===== src/rtl/dual_regfile.sv =====
// Integer (GPR) and floating-point (FPR) register files for the single-cycle DLX datapath.
// Reads are combinational with no write bypass; writes commit on the rising edge; gpr[0] is hardwired to zero.
module dual_regfile #(
  parameter int WIDTH = 32,
  parameter int AW    = 5
) (
  input  logic               clk,
  input  logic               reset,
  input  logic [AW-1:0]      rs1,
  input  logic [AW-1:0]      rs2,
  input  logic [AW-1:0]      rd,
  input  logic               regWr,
  input  logic [0:WIDTH-1]   busW,
  input  logic [AW-1:0]      frs1,
  input  logic [AW-1:0]      frs2,
  input  logic [AW-1:0]      frd,
  input  logic               fregWr,
  input  logic [0:WIDTH-1]   fbusW,
  output logic [0:WIDTH-1]   busA,
  output logic [0:WIDTH-1]   busB,
  output logic [0:WIDTH-1]   fbusA,
  output logic [0:WIDTH-1]   fbusB
);

  localparam int DEPTH = 2 ** AW;

  logic [0:WIDTH-1] gpr [DEPTH];
  logic [0:WIDTH-1] fpr [DEPTH];

  // Reset wins over both write ports; gpr[0] is never written so it stays at the reset value.
  always_ff @(posedge clk) begin
    if (reset) begin
      for (int i = 0; i < DEPTH; i++) begin
        gpr[i] <= '0;
        fpr[i] <= '0;
      end
    end else begin
      if (regWr && (rd != '0)) begin
        gpr[rd] <= busW;
      end
      if (fregWr) begin
        fpr[frd] <= fbusW;
      end
    end
  end

  // The r0 read mask keeps busA/busB at zero even before the first reset.
  assign busA  = (rs1 == '0) ? '0 : gpr[rs1];
  assign busB  = (rs2 == '0) ? '0 : gpr[rs2];
  assign fbusA = fpr[frs1];
  assign fbusB = fpr[frs2];

endmodule


===== config.mk =====
export PLATFORM = ihp-sg13g2
export DESIGN_NAME = dual_regfile
export DESIGN_NICKNAME = d
export VERILOG_FILES = /design/src/rtl/dual_regfile.sv
export SDC_FILE = /design/constraint.sdc
export NUM_CORES = 2
export LEC_CHECK = 0
export BUFFER_PORTS_ARGS = -buffer_cell sg13g2_buf_2
export CAP_MARGIN = 10
export CORE_ASPECT_RATIO = 2
export CORE_UTILIZATION = 55
export CTS_CLUSTER_SIZE = 4
export DETAILED_ROUTE_END_ITERATION = 8
export MAX_ROUTING_LAYER = Metal4
export PLACE_DENSITY = 0.81
export RECOVER_POWER = 50
export SLEW_MARGIN = 20
export SYNTH_ARGS = -nofsm -noshare
export SYNTH_HDL_FRONTEND = slang
export SYNTH_SLANG_ARGS = --single-unit

===== constraint.sdc =====
create_clock -name clk -period 1.8 [get_ports clk]
set_input_delay 0.27 -clock clk [delete_from_list [all_inputs] [get_ports clk]]
set_output_delay 0.27 -clock clk [all_outputs]
set_load 0.1 [all_outputs]

==> run metrics <==
Placer Congestion 0.700; multi-input gate area in the final layout 105000 µm²; Metal2 GRT Util 0.558; vias in the first global route approximately 120k; measured slew at the worst slew-check pin 0.706 ns; routed len/inst 54.3 µm; Fin Hold WS about 0.28 ns; max-slew violation count 0; Inserted Clock Buffers about 640; Register-to-Register Setup Slack approximately 0.77 ns; number of core rows 236; power per cell area about 500 nW/µm²; Layout Skew 0 ns; required time worst endpoint ~1.5 ns; number of distinct library cell variants in the gate-level netlist after synthesis 35; Simple-Gate Fraction of Synth Area 0.177; biggest area contributors in the synthesized netlist sg13g2_dfrbpq_1, sg13g2_mux4_1, sg13g2_o21ai_1; Well Taps 0; largest area contributor in the netlist sg13g2_dfrbpq_1; Overflow after GRT 0; Max Cap Viol 0; flip-flop and latch count after synthesis roughly 2000; via count about 140k; Initial Util 0.552; setup-violating endpoint count in the final report ~2100; average instance area after synthesis 18.6 µm²; pins over their fanout limit 8; aggregate global-route resource usage 0.308; fraction of layout instances using a drive strength above 1 0.199; Leak 9.97 µW; final-stage net count around 16000; Syn-to-layout area delta 32.2%; number of port buffers 225; run status complete, but fails checks; boundary pin count roughly 230; global-route wire length before repair roughly 1100 mm; final worst-path cycle share 1.58; antenna violations before repair 1; fillcell total 13400; Initial DRC Count between 20000 and 25000; hold violation total from the final report 0; Die X roughly 480 µm; fraction of Metal3 tracks used by global routing 0.264; Clock transition at path regs 0.02 ns; floorplan core area 399000 µm²; combinational family with the most area after synthesis multiplexers; fraction of post-synthesis cell area in the top cell type by area 0.449; average vias per placed instance around 8.5; pin count of the biggest net entering global routing 17; synthesis warning total 1; Metal4 layer usage reported by global route 0.110; Final min period 2.84 ns; DP Wirelength 477 mm; Place WS -0.731 ns; Hold/Removal Path Class input port to register; violated checks max-fanout violations, negative setup slack; prevailing post-synth register cell sg13g2_dfrbpq_1; CTS tree built; register area 100000 µm²; Commonest cells post-synth sg13g2_nand2_1, sg13g2_o21ai_1, sg13g2_nand2b_1; vertical extent of the die 930 µm; register area share after synthesis 0.449; Worst Path Max Fanout 8; relative max-transition margin 0.718; first-pass detailed-route iteration total 8; arrival time worst endpoint ~2.6 ns; sinks on the clock net around 2000; DRC 0; synthesized cell area approximately 220000 µm²; type of destination of the critical path output pin; count of H-tree levels built during CTS 7; peak supply drop around 23000 µV; setup repair after global routing missed its margin true; largest buffer count on any clock path 4; Clock Tree Root sg13g2_buf_16; post-route antenna net violation count 0; post-synthesis cell count 11800; count leader, synth sg13g2_nand2_1; startpoint type of the worst setup path input port; post-synthesis compound-gate area fraction 0.106; clock insertion delay at the later pin of the skew report 0.48 ns; multiplexer fraction of the synthesized cell area 0.193; highest clock rate approximately 0.35 GHz; floorplan die area between 400000 and 500000 µm²; post-route worst setup slack -1.04 ns; most utilized layer in the global route result Metal2; routed wire length roughly 880 mm; xor/xnor share of the synthesized area 0; Crit Path Class input port to output pin
## cell type report
class,instances,share of cell area
diodes,1,0.0000187
clock buffers,649,0.101
inverters,12,0.000256
multi-input cells,8429,0.361
flip-flops and latches,2016,0.344
tie cells,2016,0.0503
repair buffers,3107,0.143
## metrics by stage
stage               setup TNS [ns]   util  instance area [µm²]  total power (µW)  instances
floorplan                    -6.22      -               237000             68200      13800
finish                     -626.50  0.730               291000            146000      16200
detailed placement          -31.25  0.641               256000             71100      15200
global placement            -25.24  0.641               255000             71000      15200
CTS                         -25.22  0.728               290000            143000      16100
global route               -333.26  0.730               291000            147000      16200
## sequential cells by signal, indices dropped and copies added, names as in the netlist
name and cells:
fpr 1024, gpr 992
## path summary, 6_finish.rpt
kind	end	cells after the start	startpoint
setup / recovery	busA[20]	9	rs1[3]
hold / removal	gpr[15][17]$_SDFFCE_PN0P_	6	rd[0]
setup reg to reg	fpr[11][6]$_SDFFCE_PN0P_	3	fpr[11][6]$_SDFFCE_PN0P_
hold reg to reg	gpr[30][12]$_SDFFCE_PN0P_	2	gpr[30][12]$_SDFFCE_PN0P_
## layout by cell type (no fill, tap or decap), drive strengths merged, types with 6 or more instances in the layout
cell type	count
buf	3691
nand4	34
nor2	109
a21o	36
nor3	21
and2	53
tiehi	2016
a21oi	106
nand2	2197
inv	12
a221oi	104
nand2b	2051
and4	11
dlygate4sd3	65
or2	6
mux4	941
a22oi	126
nand3	84
nor4	11
dfrbpq	2016
nor2b	53
o21ai	2092
and3	14
mux2	371
## metal layers
layer	routed length, µm	vias to the layer above
Metal2	350000	64500
Metal3	297000	22300
Metal5	0	-
Metal1	-	50700
Metal4	235000	0
## power breakdown
part	internal, µW	switching [µW]
combinational	5370	5420
sequential	61300	234
clock	52200	21600
total	119000	27200
## worst max-delay path, cell delays in order
cell and delay, ns:
sg13g2_buf_2 0.15, sg13g2_nor2_1 0.20, sg13g2_buf_4 0.23, sg13g2_nand3_1 0.37
sg13g2_and4_1 0.21, sg13g2_buf_1 0.12, sg13g2_a221oi_1 0.60, sg13g2_buf_4 0.30
sg13g2_buf_16 0.11
## timing repair
item,CTS,global route
endpoints found under the hold margin,574,0
pin swaps,198,120
resized for setup,902,308
endpoints found under the setup margin,128,134
setup buffers,192,154
hold buffers,65,0
## cells by family after synthesis
family	after synthesis
buffers and inverters	1379
AND/OR/NAND/NOR	4653
multiplexers	1312
AO/OA/AOI/OAI	2464
flip-flops	2016
other	1
No activity file was read; power rests on OpenSTA's default activity.
